### config.mk
export PLATFORM = ihp-sg13g2
export DESIGN_NAME = dcl_1778_8_flat
export DESIGN_NICKNAME = d
export VERILOG_FILES = /design/src/rtl/dcl_1778_8_if.sv /design/src/rtl/dcl_1778_8.sv /design/src/flat_wrapper.sv
export SDC_FILE = /design/constraint.sdc
export NUM_CORES = 1
export LEC_CHECK = 0
export BUFFER_PORTS_ARGS = -buffer_cell sg13g2_buf_2
export CAP_MARGIN = 10
export CORE_MARGIN = 25
export CORE_UTILIZATION = 42
export DETAILED_ROUTE_END_ITERATION = 16
export PLACE_DENSITY = 0.62
export SYNTH_ARGS = -nofsm -noshare
export SYNTH_HDL_FRONTEND = slang
export SYNTH_SLANG_ARGS = --single-unit
export TNS_END_PERCENT = 100
### constraint.sdc
create_clock -name clk -period 2.2 [get_ports clk]
set_clock_uncertainty 0.2 [all_clocks]
set_input_delay 0.11 -clock clk [delete_from_list [all_inputs] [get_ports clk]]
set_output_delay 0.11 -clock clk [all_outputs]
set_load 0.02 [all_outputs]
### src/rtl/dcl_1778_8_if.sv
// Signal bundle for the duty-cycle meter: measured input, reference clock,
// measurement results and the multiplexed 7-segment display drive.
interface dcl_1778_8_if;
    logic       ft;
    logic       fout;
    logic [9:0] tH;
    logic [9:0] T;
    logic [3:0] q4;
    logic [3:0] q3;
    logic [3:0] q2;
    logic [3:0] q1;
    logic [7:0] SEG;
    logic [6:0] codeout;
    logic       dot;

    modport master (
        output ft,
        input  fout, tH, T, q4, q3, q2, q1, SEG, codeout, dot
    );

    modport slave (
        input  ft,
        output fout, tH, T, q4, q3, q2, q1, SEG, codeout, dot
    );
endinterface

### src/rtl/dcl_1778_8.sv
// Duty-cycle meter: counts 1 MHz ticks over the high time and the period of
// ft, divides to 0.1 % units, converts to BCD and scans a 4-digit display.
module dcl_1778_8 (
    input  logic        clk,
    input  logic        clr,
    dcl_1778_8_if.slave bus
);
    localparam int unsigned DIV_N  = 50;
    localparam int unsigned DIV_W  = 6;
    localparam int unsigned CNT_W  = 10;
    localparam int unsigned NUM_W  = 20;
    localparam int unsigned STEP_W = 5;
    localparam int unsigned SCAN_W = 10;
    localparam int unsigned BCD_W  = 16;
    localparam logic [CNT_W-1:0] CNT_MAX = '1;

    typedef enum logic [1:0] {S_IDLE, S_DIV, S_DONE} state_t;

    state_t              state;
    state_t              state_nxt;
    logic [DIV_W-1:0]    div_cnt;
    logic [DIV_W-1:0]    div_nxt;
    logic                tick;
    logic                fs1;
    logic                fs;
    logic                fs_d;
    logic                rise;
    logic [CNT_W-1:0]    pc;
    logic [CNT_W-1:0]    hc;
    logic                valid;
    logic                upd;
    logic [NUM_W-1:0]    num;
    logic [CNT_W-1:0]    den;
    logic [CNT_W-1:0]    rem;
    logic [STEP_W-1:0]   step;
    logic [CNT_W:0]      rem_sh;
    logic [CNT_W:0]      rem_sub;
    logic                ge;
    logic [SCAN_W-1:0]   scan_cnt;
    logic [1:0]          pos;
    logic [3:0]          digit;

    function automatic logic [BCD_W-1:0] to_bcd(input logic [CNT_W-1:0] bin);
        logic [BCD_W-1:0] acc;
        acc = '0;
        for (int i = CNT_W - 1; i >= 0; i--) begin
            for (int d = 0; d < 4; d++) begin
                if (acc[4*d +: 4] > 4'd4) acc[4*d +: 4] = acc[4*d +: 4] + 4'd3;
            end
            acc = {acc[BCD_W-2:0], bin[i]};
        end
        return acc;
    endfunction

    function automatic logic [6:0] seg7(input logic [3:0] v);
        logic [6:0] c;
        case (v)
            4'd0:    c = 7'b1000000;
            4'd1:    c = 7'b1111001;
            4'd2:    c = 7'b0100100;
            4'd3:    c = 7'b0110000;
            4'd4:    c = 7'b0011001;
            4'd5:    c = 7'b0010010;
            4'd6:    c = 7'b0000010;
            4'd7:    c = 7'b1111000;
            4'd8:    c = 7'b0000000;
            4'd9:    c = 7'b0010000;
            default: c = 7'b1111111;
        endcase
        return c;
    endfunction

    assign tick    = (div_cnt == DIV_W'(DIV_N - 1));
    assign div_nxt = tick ? '0 : div_cnt + DIV_W'(1);
    assign rise    = fs & ~fs_d;
    assign rem_sh  = {rem, num[NUM_W-1]};
    assign ge      = (rem_sh >= {1'b0, den});
    assign rem_sub = rem_sh - {1'b0, den};

    // 50:1 reference divider; fout mirrors (count < 25) of the registered count
    always_ff @(posedge clk) begin
        if (clr) begin
            div_cnt  <= '0;
            bus.fout <= 1'b0;
        end else begin
            div_cnt  <= div_nxt;
            bus.fout <= (div_nxt < DIV_W'(DIV_N / 2));
        end
    end

    // Two-flop synchronizer plus one delay stage for edge detection
    always_ff @(posedge clk) begin
        if (clr) begin
            fs1  <= 1'b0;
            fs   <= 1'b0;
            fs_d <= 1'b0;
        end else begin
            fs1  <= bus.ft;
            fs   <= fs1;
            fs_d <= fs;
        end
    end

    // Saturating tick counters; a rising edge publishes and restarts (clear beats tick)
    always_ff @(posedge clk) begin
        if (clr) begin
            pc     <= '0;
            hc     <= '0;
            valid  <= 1'b0;
            upd    <= 1'b0;
            bus.T  <= '0;
            bus.tH <= '0;
        end else begin
            upd <= 1'b0;
            if (rise) begin
                pc    <= '0;
                hc    <= '0;
                valid <= 1'b1;
                if (valid) begin
                    bus.T  <= pc;
                    bus.tH <= hc;
                    upd    <= 1'b1;
                end
            end else if (tick) begin
                if (pc != CNT_MAX) pc <= pc + CNT_W'(1);
                if (fs && (hc != CNT_MAX)) hc <= hc + CNT_W'(1);
            end
        end
    end

    // Divider control state register
    always_ff @(posedge clk) begin
        if (clr) state <= S_IDLE;
        else     state <= state_nxt;
    end

    // Divider control: a fresh result always restarts the division
    always_comb begin
        state_nxt = state;
        case (state)
            S_IDLE:  if (upd) state_nxt = S_DIV;
            S_DIV:   if (!upd && (step == STEP_W'(NUM_W - 1))) state_nxt = S_DONE;
            S_DONE:  state_nxt = upd ? S_DIV : S_IDLE;
            default: state_nxt = S_IDLE;
        endcase
    end

    // Restoring division of tH*1000 by T, one quotient bit per cycle, then BCD
    always_ff @(posedge clk) begin
        if (clr) begin
            num    <= '0;
            den    <= '0;
            rem    <= '0;
            step   <= '0;
            bus.q4 <= '0;
            bus.q3 <= '0;
            bus.q2 <= '0;
            bus.q1 <= '0;
        end else if (upd) begin
            num  <= NUM_W'(bus.tH) * NUM_W'(1000);
            den  <= bus.T;
            rem  <= '0;
            step <= '0;
        end else if (state == S_DIV) begin
            num  <= {num[NUM_W-2:0], ge};
            rem  <= ge ? rem_sub[CNT_W-1:0] : rem_sh[CNT_W-1:0];
            step <= step + STEP_W'(1);
        end else if (state == S_DONE) begin
            {bus.q4, bus.q3, bus.q2, bus.q1} <= (den == '0) ? '0 : to_bcd(num[CNT_W-1:0]);
        end
    end

    // Digit of the currently scanned position
    always_comb begin
        digit = bus.q1;
        case (pos)
            2'd0: digit = bus.q1;
            2'd1: digit = bus.q2;
            2'd2: digit = bus.q3;
            2'd3: digit = bus.q4;
            default: digit = bus.q1;
        endcase
    end

    // Display scan: one position per 1024 cycles, decimal point left of q1
    always_ff @(posedge clk) begin
        if (clr) begin
            scan_cnt    <= '0;
            pos         <= '0;
            bus.SEG     <= 8'b1111_1110;
            bus.codeout <= 7'b1000000;
            bus.dot     <= 1'b1;
        end else begin
            scan_cnt    <= scan_cnt + SCAN_W'(1);
            if (scan_cnt == '1) pos <= pos + 2'd1;
            bus.SEG     <= {4'hF, ~(4'b0001 << pos)};
            bus.codeout <= seg7(digit);
            bus.dot     <= (pos != 2'd1);
        end
    end
endmodule

### src/flat_wrapper.sv
// flat-port wrapper written by rule: the top's interface ports become plain ports
module dcl_1778_8_flat 
  (clk, clr, bus_ft, bus_fout, bus_tH, bus_T, bus_q4, bus_q3, bus_q2, bus_q1, bus_SEG, bus_codeout, bus_dot);
  dcl_1778_8_if bus_i ();
  input  logic clk;
  input  logic clr;
  input wire logic [$bits(bus_i.ft)-1:0] bus_ft;
  output wire logic [$bits(bus_i.fout)-1:0] bus_fout;
  output wire logic [$bits(bus_i.tH)-1:0] bus_tH;
  output wire logic [$bits(bus_i.T)-1:0] bus_T;
  output wire logic [$bits(bus_i.q4)-1:0] bus_q4;
  output wire logic [$bits(bus_i.q3)-1:0] bus_q3;
  output wire logic [$bits(bus_i.q2)-1:0] bus_q2;
  output wire logic [$bits(bus_i.q1)-1:0] bus_q1;
  output wire logic [$bits(bus_i.SEG)-1:0] bus_SEG;
  output wire logic [$bits(bus_i.codeout)-1:0] bus_codeout;
  output wire logic [$bits(bus_i.dot)-1:0] bus_dot;
  assign bus_i.ft = bus_ft;
  assign bus_fout = bus_i.fout;
  assign bus_tH = bus_i.tH;
  assign bus_T = bus_i.T;
  assign bus_q4 = bus_i.q4;
  assign bus_q3 = bus_i.q3;
  assign bus_q2 = bus_i.q2;
  assign bus_q1 = bus_i.q1;
  assign bus_SEG = bus_i.SEG;
  assign bus_codeout = bus_i.codeout;
  assign bus_dot = bus_i.dot;
  dcl_1778_8 u_core (.clk(clk), .clr(clr), .bus(bus_i));
endmodule
==> results of run 1 <==
where the power goes:
group / internal, uW / total [uW] / switching, uW
combinational: 20.7 / 89.6 / 68.8
sequential: 3330 / 3340 / 8.80
clock: 2170 / 3080 / 908
total: 5520 / 6510 / 985
cell families after synthesis:
group	after synthesis	synth area share, %
DFF	135	36.79
xor gates and xnor gates	105	8.478
muxes	24	2.533
other	2	0.08074
AOI/OAI and AO/OA	337	18.62
buffers and inverters	172	7.428
and+or+nand+nor	554	26.07
metrics by stage:
stage               instances  power, uW
floorplan                1469       3437
detailed placement       1628       3453
CTS                      1709       6562
global route             1731       6702
finish                   1731       6508
global placement         1628       3452
final cells by class:
class | instances | area [um2]
Clock inverter | 7 | 38.10
Sequential cell | 135 | 6633
Clock buffer | 50 | 1511
Multi-Input combinational cell | 1020 | 10180
Fill cell | 2450 | 19710
Inverter | 46 | 255.8
Tie cell | 142 | 1031
Timing Repair Buffer | 331 | 2774
placed cells by master (no fill, tap or decap), drive strengths merged, types with 12 or more instances in the layout:
master  netlist  routed
or2          15      15
nand2       161     161
inv          46      53
dfrbpq      135     135
and2         29      29
a22oi        35      35
xnor2        71      71
mux2         23      23
a21oi       157     157
a221oi       21      21
nand2b       45      45
nor4         16      16
nor3         34      34
a21o         21      21
nand3        37      37
buf         126     379
xor2         34      34
o21ai       103     103
nor2        141     141
nor2b        35      35
and3         12      12
tiehi         1     139
how the worst max path moves through the flow:
stage                                 from             end  slack, ns  cells after the start
after global routing      u_core.bus.tH[5]  u_core.num[15]      -0.33                     14
final                     u_core.bus.tH[5]  u_core.num[17]      -0.13                     12
after floorplan           u_core.bus.tH[1]  u_core.num[14]      -0.04                     14
after global placement    u_core.bus.tH[2]  u_core.num[14]      -0.07                     15
after detailed placement  u_core.bus.tH[2]  u_core.num[14]      -0.13                     15
after CTS                 u_core.bus.tH[5]  u_core.num[17]      -0.08                     12
flip-flops by register name, summed over array words and instances (netlist names), 6 cells and up:
signal              cells
u_core.bus.T           10
u_core.hc              10
u_core.pc              10
u_core.den             10
u_core.scan_cnt        10
u_core.num             20
u_core.div_cnt          6
u_core.rem             10
u_core.bus.codeout      7
u_core.bus.tH          10
timing repair:
item | CTS | global route
pin swaps | 25 | 45
endpoints found under the hold margin | 33 | 0
endpoints found under the setup margin | 10 | 28
hold buffers | 2 | 0
gates resized for setup | 21 | 51
setup buffers | 22 | 27
cloned | 0 | 0
per-layer routing:
| metal | vias to the layer above | GRT usage, % |
|---|---|---|
| Metal1 | 5252 | - |
| Metal2 | 4281 | 17.87 |
| Metal3 | 187 | 10.66 |
| Metal4 | 0 | 0.03300 |
| Metal5 | - | 0 |
==> flow_summary.toml, run 1 <==
[worst_setup_path]
crit_buf_inv = 0
critPathTopFamily = "compound AO/OA/AOI/OAI gates"
worstPathRequired_ns = 2.25
arrival_ns = 2.38
worstSetupStartpointType = "flip-flop"
slowest_delay_ns = 0.24
cp_max_fo = 8
worstPathCellList = "xnor2_1 > o21ai_1 > a21o_1 > nand3b_1 > a221oi_1 > xnor2_1 > a21oi_2 > nor4_2 > o21ai_1 > a22oi_1 > mux2_1 > and4_1"
reg2reg_depth = 12
slowest_stage = "dfrbpq_2"
r2r_start = "u_core.bus.tH[5]"
path_class = "flip-flop to flip-flop"
r2r_setup_slack_ns = -0.13
critPathCaptureType = "flip-flop"
reg2reg_to = "u_core.num[17]"

[clocking]
clk_pin_slew_worst_paths_ns = 0.03
clk_latency_ns = 0.38
clock_sinks = 135
cts_max_path_buffers = 3
clk_root_buffer_cell = "buf_8"
cts_made_buffers = 49
cts_tree = "built"
cts-htree-levels = 5

[synth]
synth_ff_type = "dfrbpq_1"
yosysWarnings = 1
syn_area_mm2 = 0.01798
synth.most_common_cell = "nand2_1"
ys_ff_latch = 135
syn_inst = 1329
synth_seq_area_share_pct = 36.79
ys_top_cells_by_count = "nand2_1 (159), a21oi_1 (150), nor2_1 (138)"
synth_area_leaders = "dfrbpq_1 (37%), a21oi_1 (7.6%), nand2_1 (6.4%)"
syn_area_per_cell_um2 = 13.53
yosysTopAreaCell = "dfrbpq_1"
synth_top_area_share_pct = 36.79
yosysUniqueCellTypes = 40

[run_status]
status = "complete, but fails checks"
violations = "max-fanout violations, negative setup slack"

[placed_design]
dp_hpwl_um = 26150
routabilityCongestion = 0.5140
place_ws_ns = -0.1260
port-buffer-count = 48
place_area_mm2 = 0.02018

[sta]
min_period_ns = 2.335
rsz0062_at_grt = "yes"
clock.fmax_mhz = 428.3
setup_ws_ns = -0.1347
finalHoldViolations = 0
relSlewSlack_pct = 84.34
final.setup.tns_ns = -0.6329
drv_fanout = 1
setup_violations = 7
finalCritPeriodShare_pct = 106.1
whs_ns = 0.06276
slew_violations = 0
tightest_slew_ns = 0.3927

[drt]
drt-metal2-wl_um = 19040
drt_iter0_markers = 442
metal3_length_um = 14680
wl_um = 34800
wl_metal4_um = 1083
avgViaCountPerCell = 5.615
wl_per_cell_um = 20.10
vias = 9720
ant_nets = 0
highest_layer = "Metal4"
drt_pass1_iterations = 5
drc = 0

[grt]
grt_pass1_wl_um = 56870
track_usage_pct = 6.953
grt_max_degree = 17
antenna_found_initial = 0
gr-total-overflow = 0
grt_pass1_vias = 9746

[floorplanning]
start_util_pct = 42.67
taps = 0
ios = 56
die_w_um = 256.9
die_h_um = 256.9
rows = 54
core_mm2 = 0.04213
die_area_mm2 = 0.06600

[power_and_ir_drop]
ir_worst_vdd_uv = 13570
p_leak_uw = 1.343
cellPowerDensity_mw_per_mm2 = 290.2

[worst_hold_path]
min_delay_path_depth = 1
hold_class = "flip-flop to flip-flop"
worstHoldStart = "u_core.fs1"
min_to = "u_core.fs"

[job]
cap_viol_max_count = 0

[finish]
syn_to_final_growth_pct = 24.72
antenna_cells = 0
design_area_mm2 = 0.02242
nets = 1728
utilization_pct = 53.22
drive_gt1_share_pct = 11.96
Power figures use the tool's default switching activity.
==> run 2, diff against run 1 <==
--- a/config.mk
+++ b/config.mk
@@ -7,10 +7,12 @@
 export LEC_CHECK = 0
 export BUFFER_PORTS_ARGS = -buffer_cell sg13g2_buf_2
 export CAP_MARGIN = 10
+export CORE_ASPECT_RATIO = 0.5
 export CORE_MARGIN = 25
 export CORE_UTILIZATION = 42
 export DETAILED_ROUTE_END_ITERATION = 16
-export PLACE_DENSITY = 0.62
+export PLACE_DENSITY = 0.6
+export REMOVE_ABC_BUFFERS = 1
 export SYNTH_ARGS = -nofsm -noshare
 export SYNTH_HDL_FRONTEND = slang
 export SYNTH_SLANG_ARGS = --single-unit
==> constraint.sdc (replaced) <==
create_clock -name clk -period 2.9 [get_ports clk]
set_clock_uncertainty 0.2 [all_clocks]
set_input_delay 0.145 -clock clk [delete_from_list [all_inputs] [get_ports clk]]
set_output_delay 0.145 -clock clk [all_outputs]
set_load 0.02 [all_outputs]
==> run 2 against run 1 <==
  * The flow finishes with violations (max-fanout violations)
  * Flip-flop and latch count unchanged
  * Clock power up 6.5%
  * Sequential share of layout area up 1.3 points
  * Fmax down 12%
  * Core utilization down 2.1 points
  * Sequential power down 24%
  * Combinational power down 24%
  * Die area up 1.9%
  * First-iteration DRC count up 25%
  * Final cell count down 10%
  * Critical path depth up 1
  * Via count down 5.9%
  * Critical endpoint is now u_core.num[14]
==> flow_summary.toml, run 2 (synthesis results as in run 1) <==
[power_and_ir_drop]
cellPowerDensity_mw_per_mm2 = 274.8
ir_worst_vdd_uv = 5418
p_leak_uw = 1.394

[sta]
final.setup.tns_ns = 0
min_period_ns = 2.657
rsz0062_at_grt = "no"
drv_fanout = 1
slew_violations = 0
whs_ns = 0.05315
clock.fmax_mhz = 376.4
setup_violations = 0
tightest_slew_ns = 0.4765
finalCritPeriodShare_pct = 91.61
setup_ws_ns = 0.2433
finalHoldViolations = 0
relSlewSlack_pct = 81.00

[run_status]
status = "complete, but fails checks"
violations = "max-fanout violations"

[clocking]
cts_resized = 0
clock_sinks = 135
clk_latency_ns = 0.29
cts-htree-levels = 5
cts_tree = "built"
cts_max_path_buffers = 3
clk_pin_slew_worst_paths_ns = 0.02
clk_root_buffer_cell = "buf_16"
cts_made_buffers = 49

[drt]
avgViaCountPerCell = 5.882
ant_nets = 0
drt_pass1_iterations = 5
wl_metal4_um = 736
drt_iter0_markers = 553
wl_per_cell_um = 21.67
drt-metal2-wl_um = 17990
metal3_length_um = 14940
drc = 0
wl_um = 33700
vias = 9147

[finish]
drive_gt1_share_pct = 7.524
layout.cells.non_filler = 1555
final_cell_mix = "nand2_1 (159), a21oi_1 (150), tiehi (139)"
largest_register_ff_count = 20
regMostFlops = "u_core.num"
layout_commonest_cell = "nand2_1"
regArea_mm2 = 0.006613
antenna_cells = 0
design_area_mm2 = 0.02142
fillers = 2456
multi_input_area_mm2 = 0.01002
syn_to_final_growth_pct = 19.11
nets = 1553

[floorplanning]
ios = 56
die_h_um = 196.3
die_area_mm2 = 0.06725
die_w_um = 342.6
rows = 38
start_util_pct = 42.89
core_mm2 = 0.04192
taps = 0

[grt]
antenna_found_initial = 0
grt_pass1_wl_um = 55290
gr-total-overflow = 0
track_usage_pct = 6.598
grt_max_degree = 17
grt_pass1_vias = 9177

[placed_design]
port-buffer-count = 48
dp_hpwl_um = 25930
place_ws_ns = 0.2826
routabilityCongestion = 0.5047
placed_cells = 1494
place_area_mm2 = 0.01910

[worst_setup_path]
arrival_ns = 2.61
worstSetupStartpointType = "flip-flop"
path_class = "flip-flop to flip-flop"
critPathCaptureType = "flip-flop"
worstPathRequired_ns = 2.85
cp_max_fo = 8

[job]
cap_viol_max_count = 0

[worst_hold_path]
hold_class = "flip-flop to flip-flop"
==> run 2: cell count changes in the layout (fill, tap and decap cells not counted), moves of 11 or more <==
cell      change
buf_16       +33
buf_2        -30
buf_8        -43
dfrbpq_2     -11
buf_1       -130
dfrbpq_1     +11
==> run 2: path summary, 6_finish.rpt <==
| path | cells past startpoint | slack, ns | start | to |
|---|---|---|---|---|
| max | 13 | 0.24 | u_core.bus.tH[3] | u_core.num[14] |
| min | 1 | 0.05 | u_core.fs1 | u_core.fs |
| max reg2reg | 13 | 0.24 | u_core.bus.tH[3] | u_core.num[14] |
| min reg2reg | 1 | 0.05 | u_core.fs1 | u_core.fs |
==> run 2: final cells by class <==
cell class | instances | share of cell area, %
multi-input cells | 1020 | 46.77
clock inverters | 7 | 0.1779
flip-flops and latches | 135 | 30.88
repair buffers | 156 | 5.804
tie cells | 142 | 4.812
inverters | 46 | 1.178
clock buffers | 49 | 10.38
==> run 2: critical path, stage by stage (launching register included) <==
cell and delay, ns:
dfrbpq_1 0.23, buf_1 0.20, nor2_2 0.10, or2_1 0.12
a221oi_1 0.26, xnor2_1 0.21, xnor2_1 0.26, xnor2_1 0.17
nand2b_1 0.13, o21ai_1 0.19, a22oi_1 0.10, o21ai_1 0.13
mux2_1 0.18, o21ai_1 0.04
==> run 2: metrics by stage <==
step / util, % / total power, uW
4_1_cts: 51.03 / 5921
3_3_place_gp: 45.56 / 2618
2_1_floorplan: - / 2593
5_1_grt: 51.09 / 6026
3_5_place_dp: 45.56 / 2619
6_report: 51.09 / 5884
==> run 2: power breakdown <==
| group | total, uW | internal [uW] | switching, uW |
|---|---|---|---|
| registers | 2540 | 2530 | 6.98 |
| clock network | 3280 | 2450 | 826 |
| logic | 68.5 | 15.4 | 53.0 |
==> run 2: per-layer routing <==
metal   global-route usage, %  up-vias  part of all wire [%]
Metal3                  10.68      147                    44
Metal4                0.07582        4                   2.2
Metal2                  16.19     4103                    53
Metal1                      -     4893                     -
Metal5                      0        -                 0.095
==> run 2: timing repair <==
action                                  4_1_cts  5_1_grt
setup buffers                                 0        3
hold buffers                                  2        0
endpoints found under the setup margin        0        1
hold endpoints to repair                     17        0
==> run 3, diff against run 2 <==
--- a/config.mk
+++ b/config.mk
@@ -5,13 +5,13 @@
 export SDC_FILE = /design/constraint.sdc
 export NUM_CORES = 1
 export LEC_CHECK = 0
-export BUFFER_PORTS_ARGS = -buffer_cell sg13g2_buf_2
 export CAP_MARGIN = 10
 export CORE_ASPECT_RATIO = 0.5
 export CORE_MARGIN = 25
 export CORE_UTILIZATION = 42
 export DETAILED_ROUTE_END_ITERATION = 16
-export PLACE_DENSITY = 0.6
+export DONT_BUFFER_PORTS = 1
+export PLACE_DENSITY = 0.58
 export REMOVE_ABC_BUFFERS = 1
 export SYNTH_ARGS = -nofsm -noshare
 export SYNTH_HDL_FRONTEND = slang
==> run 3 against run 2 <==
  * The run still ends with max-fanout violations unresolved
  * Non-clock buffer count down 39
  * Critical path depth rose by 2
  * Worst hold slack hardly changed
  * Largest power group unchanged
  * Sequential power hardly changed
  * Sequential share of layout area increased by 0.51 points
  * Critical path type unchanged
==> flow_summary.toml, run 3 (synthesis results as in run 1) <==
[grt]
grt_pass1_vias = 9036
gr-total-overflow = 0
track_usage_pct = 6.650
grt_max_degree = 88
antenna_found_initial = 1
grt_pass1_wl_um = 55350

[power_and_ir_drop]
power_uw = 5880
p_leak_uw = 1.408
cellPowerDensity_mw_per_mm2 = 279.1
ir_worst_vdd_uv = 5130

[finish]
regMostFlops = "u_core.num"
largest_register_ff_count = 20
drive_gt1_share_pct = 4.749
syn_to_final_growth_pct = 17.19
antenna_cells = 0
final_cell_mix = "nand2_1 (159), a21oi_1 (150), tiehi (139)"
nets = 1514
layout_commonest_cell = "nand2_1"

[sta]
whs_ns = 0.05317
final.setup.tns_ns = 0
relSlewSlack_pct = 80.62
rsz0062_at_grt = "no"
slew_violations = 0
drv_fanout = 1
setup_ws_ns = 0.3345
min_period_ns = 2.565
finalCritPeriodShare_pct = 88.47
setup_violations = 0
finalHoldViolations = 0
clock.fmax_mhz = 389.8
tightest_slew_ns = 0.4860

[floorplanning]
die_h_um = 196.3
core_mm2 = 0.04192
die_w_um = 342.6
rows = 38
start_util_pct = 42.89
die_area_mm2 = 0.06725
ios = 56
taps = 0

[clocking]
cts_max_path_buffers = 3
cts_tree = "built"
postCtsSetupRepairBufs = 0
cts-htree-levels = 5
clk_root_buffer_cell = "buf_16"
clock_sinks = 135
clk_latency_ns = 0.29
cts_made_buffers = 49
clk_pin_slew_worst_paths_ns = 0.02

[worst_setup_path]
critPathCaptureType = "flip-flop"
arrival_ns = 2.53
r2r_start = "u_core.bus.tH[1]"
reg2reg_to = "u_core.num[17]"
worstSetupStartpointType = "flip-flop"
worstPathRequired_ns = 2.87
reg2reg_depth = 15
r2r_setup_slack_ns = 0.33
path_class = "flip-flop to flip-flop"
cp_max_fo = 8

[drt]
metal3_length_um = 15760
wl_per_cell_um = 22.59
ant_nets = 0
avgViaCountPerCell = 5.984
wl_um = 34250
drt_pass1_iterations = 5
vias = 9072
drc = 0
drt-metal2-wl_um = 17860
drt_iter0_markers = 526
wl_metal4_um = 580

[worst_hold_path]
min_to = "u_core.fs"
min_delay_path_depth = 1
worstHoldStart = "u_core.fs1"
hold_class = "flip-flop to flip-flop"

[run_status]
violations = "max-fanout violations"
status = "complete, but fails checks"

[placed_design]
place_ws_ns = 0.3557
port-buffer-count = 0
routabilityCongestion = 0.5128
dp_hpwl_um = 25400

[job]
cap_viol_max_count = 0
run 3: per-layer routing:
| metal | part of all wire [%] | track usage [%] | vias up |
|---|---|---|---|
| Metal1 | - | - | 4826 |
| Metal2 | 52 | 15.90 | 4097 |
| Metal3 | 46 | 11.16 | 141 |
| Metal4 | 1.7 | 0 | 8 |
| Metal5 | 0.14 | 0 | - |
run 3: power breakdown:
part,switching (uW),internal (uW)
clock network,820,2450
logic,54.4,16.0
registers,7.23,2530
run 3: how the worst max path moves through the flow:
| stage | startpoint | endpoint | slack, ns | cells after the start |
|---|---|---|---|---|
| floorplan | u_core.bus.tH[4] | u_core.num[17] | 0.34 | 12 |
| global placement | u_core.bus.tH[2] | u_core.num[17] | 0.43 | 13 |
| detailed placement | u_core.bus.tH[5] | u_core.num[17] | 0.36 | 13 |
| CTS | u_core.bus.tH[5] | u_core.num[15] | 0.25 | 13 |
| global route | u_core.bus.tH[1] | u_core.num[15] | 0.03 | 14 |
| finish | u_core.bus.tH[1] | u_core.num[17] | 0.33 | 15 |
run 3: area by class of cell:
class                      instances  area (um2)
timing repair buffer             117       896.3
fill                            2485       20850
inverter                          46       252.2
clock buffer                      49        2223
multi-input combinational       1020       10020
tie                              142        1031
sequential                       135        6613
clock inverter                     7       38.10
run 3: metrics by stage:
| stage | util, % | std cells | instance area, um2 |
|---|---|---|---|
| global route | 50.26 | 1516 | 21070 |
| finish | 50.26 | 1516 | 21070 |
| detailed placement | 44.46 | 1442 | 18640 |
| global placement | 44.46 | 1442 | 18640 |
| floorplan | - | 1343 | 17910 |
| CTS | 50.01 | 1502 | 20970 |
run 3: critical path: stages (launching register included):
cell and delay, ns:
dfrbpq_1 0.25, buf_1 0.19, inv_1 0.13, buf_1 0.14, a22oi_1 0.10, o21ai_1 0.11
nor2_2 0.09, xnor2_1 0.13, buf_1 0.16, nand2_2 0.10, a21oi_2 0.15, o21ai_1 0.16
o21ai_1 0.12, a22oi_1 0.10, mux2_1 0.15, and4_1 0.14
run 3: repair_timing:
action / in CTS / in global routing
setup endpoints to repair: 0 / 1
hold endpoints to repair: 92 / 0
hold buffers: 4 / 0
resized for setup: 0 / 1
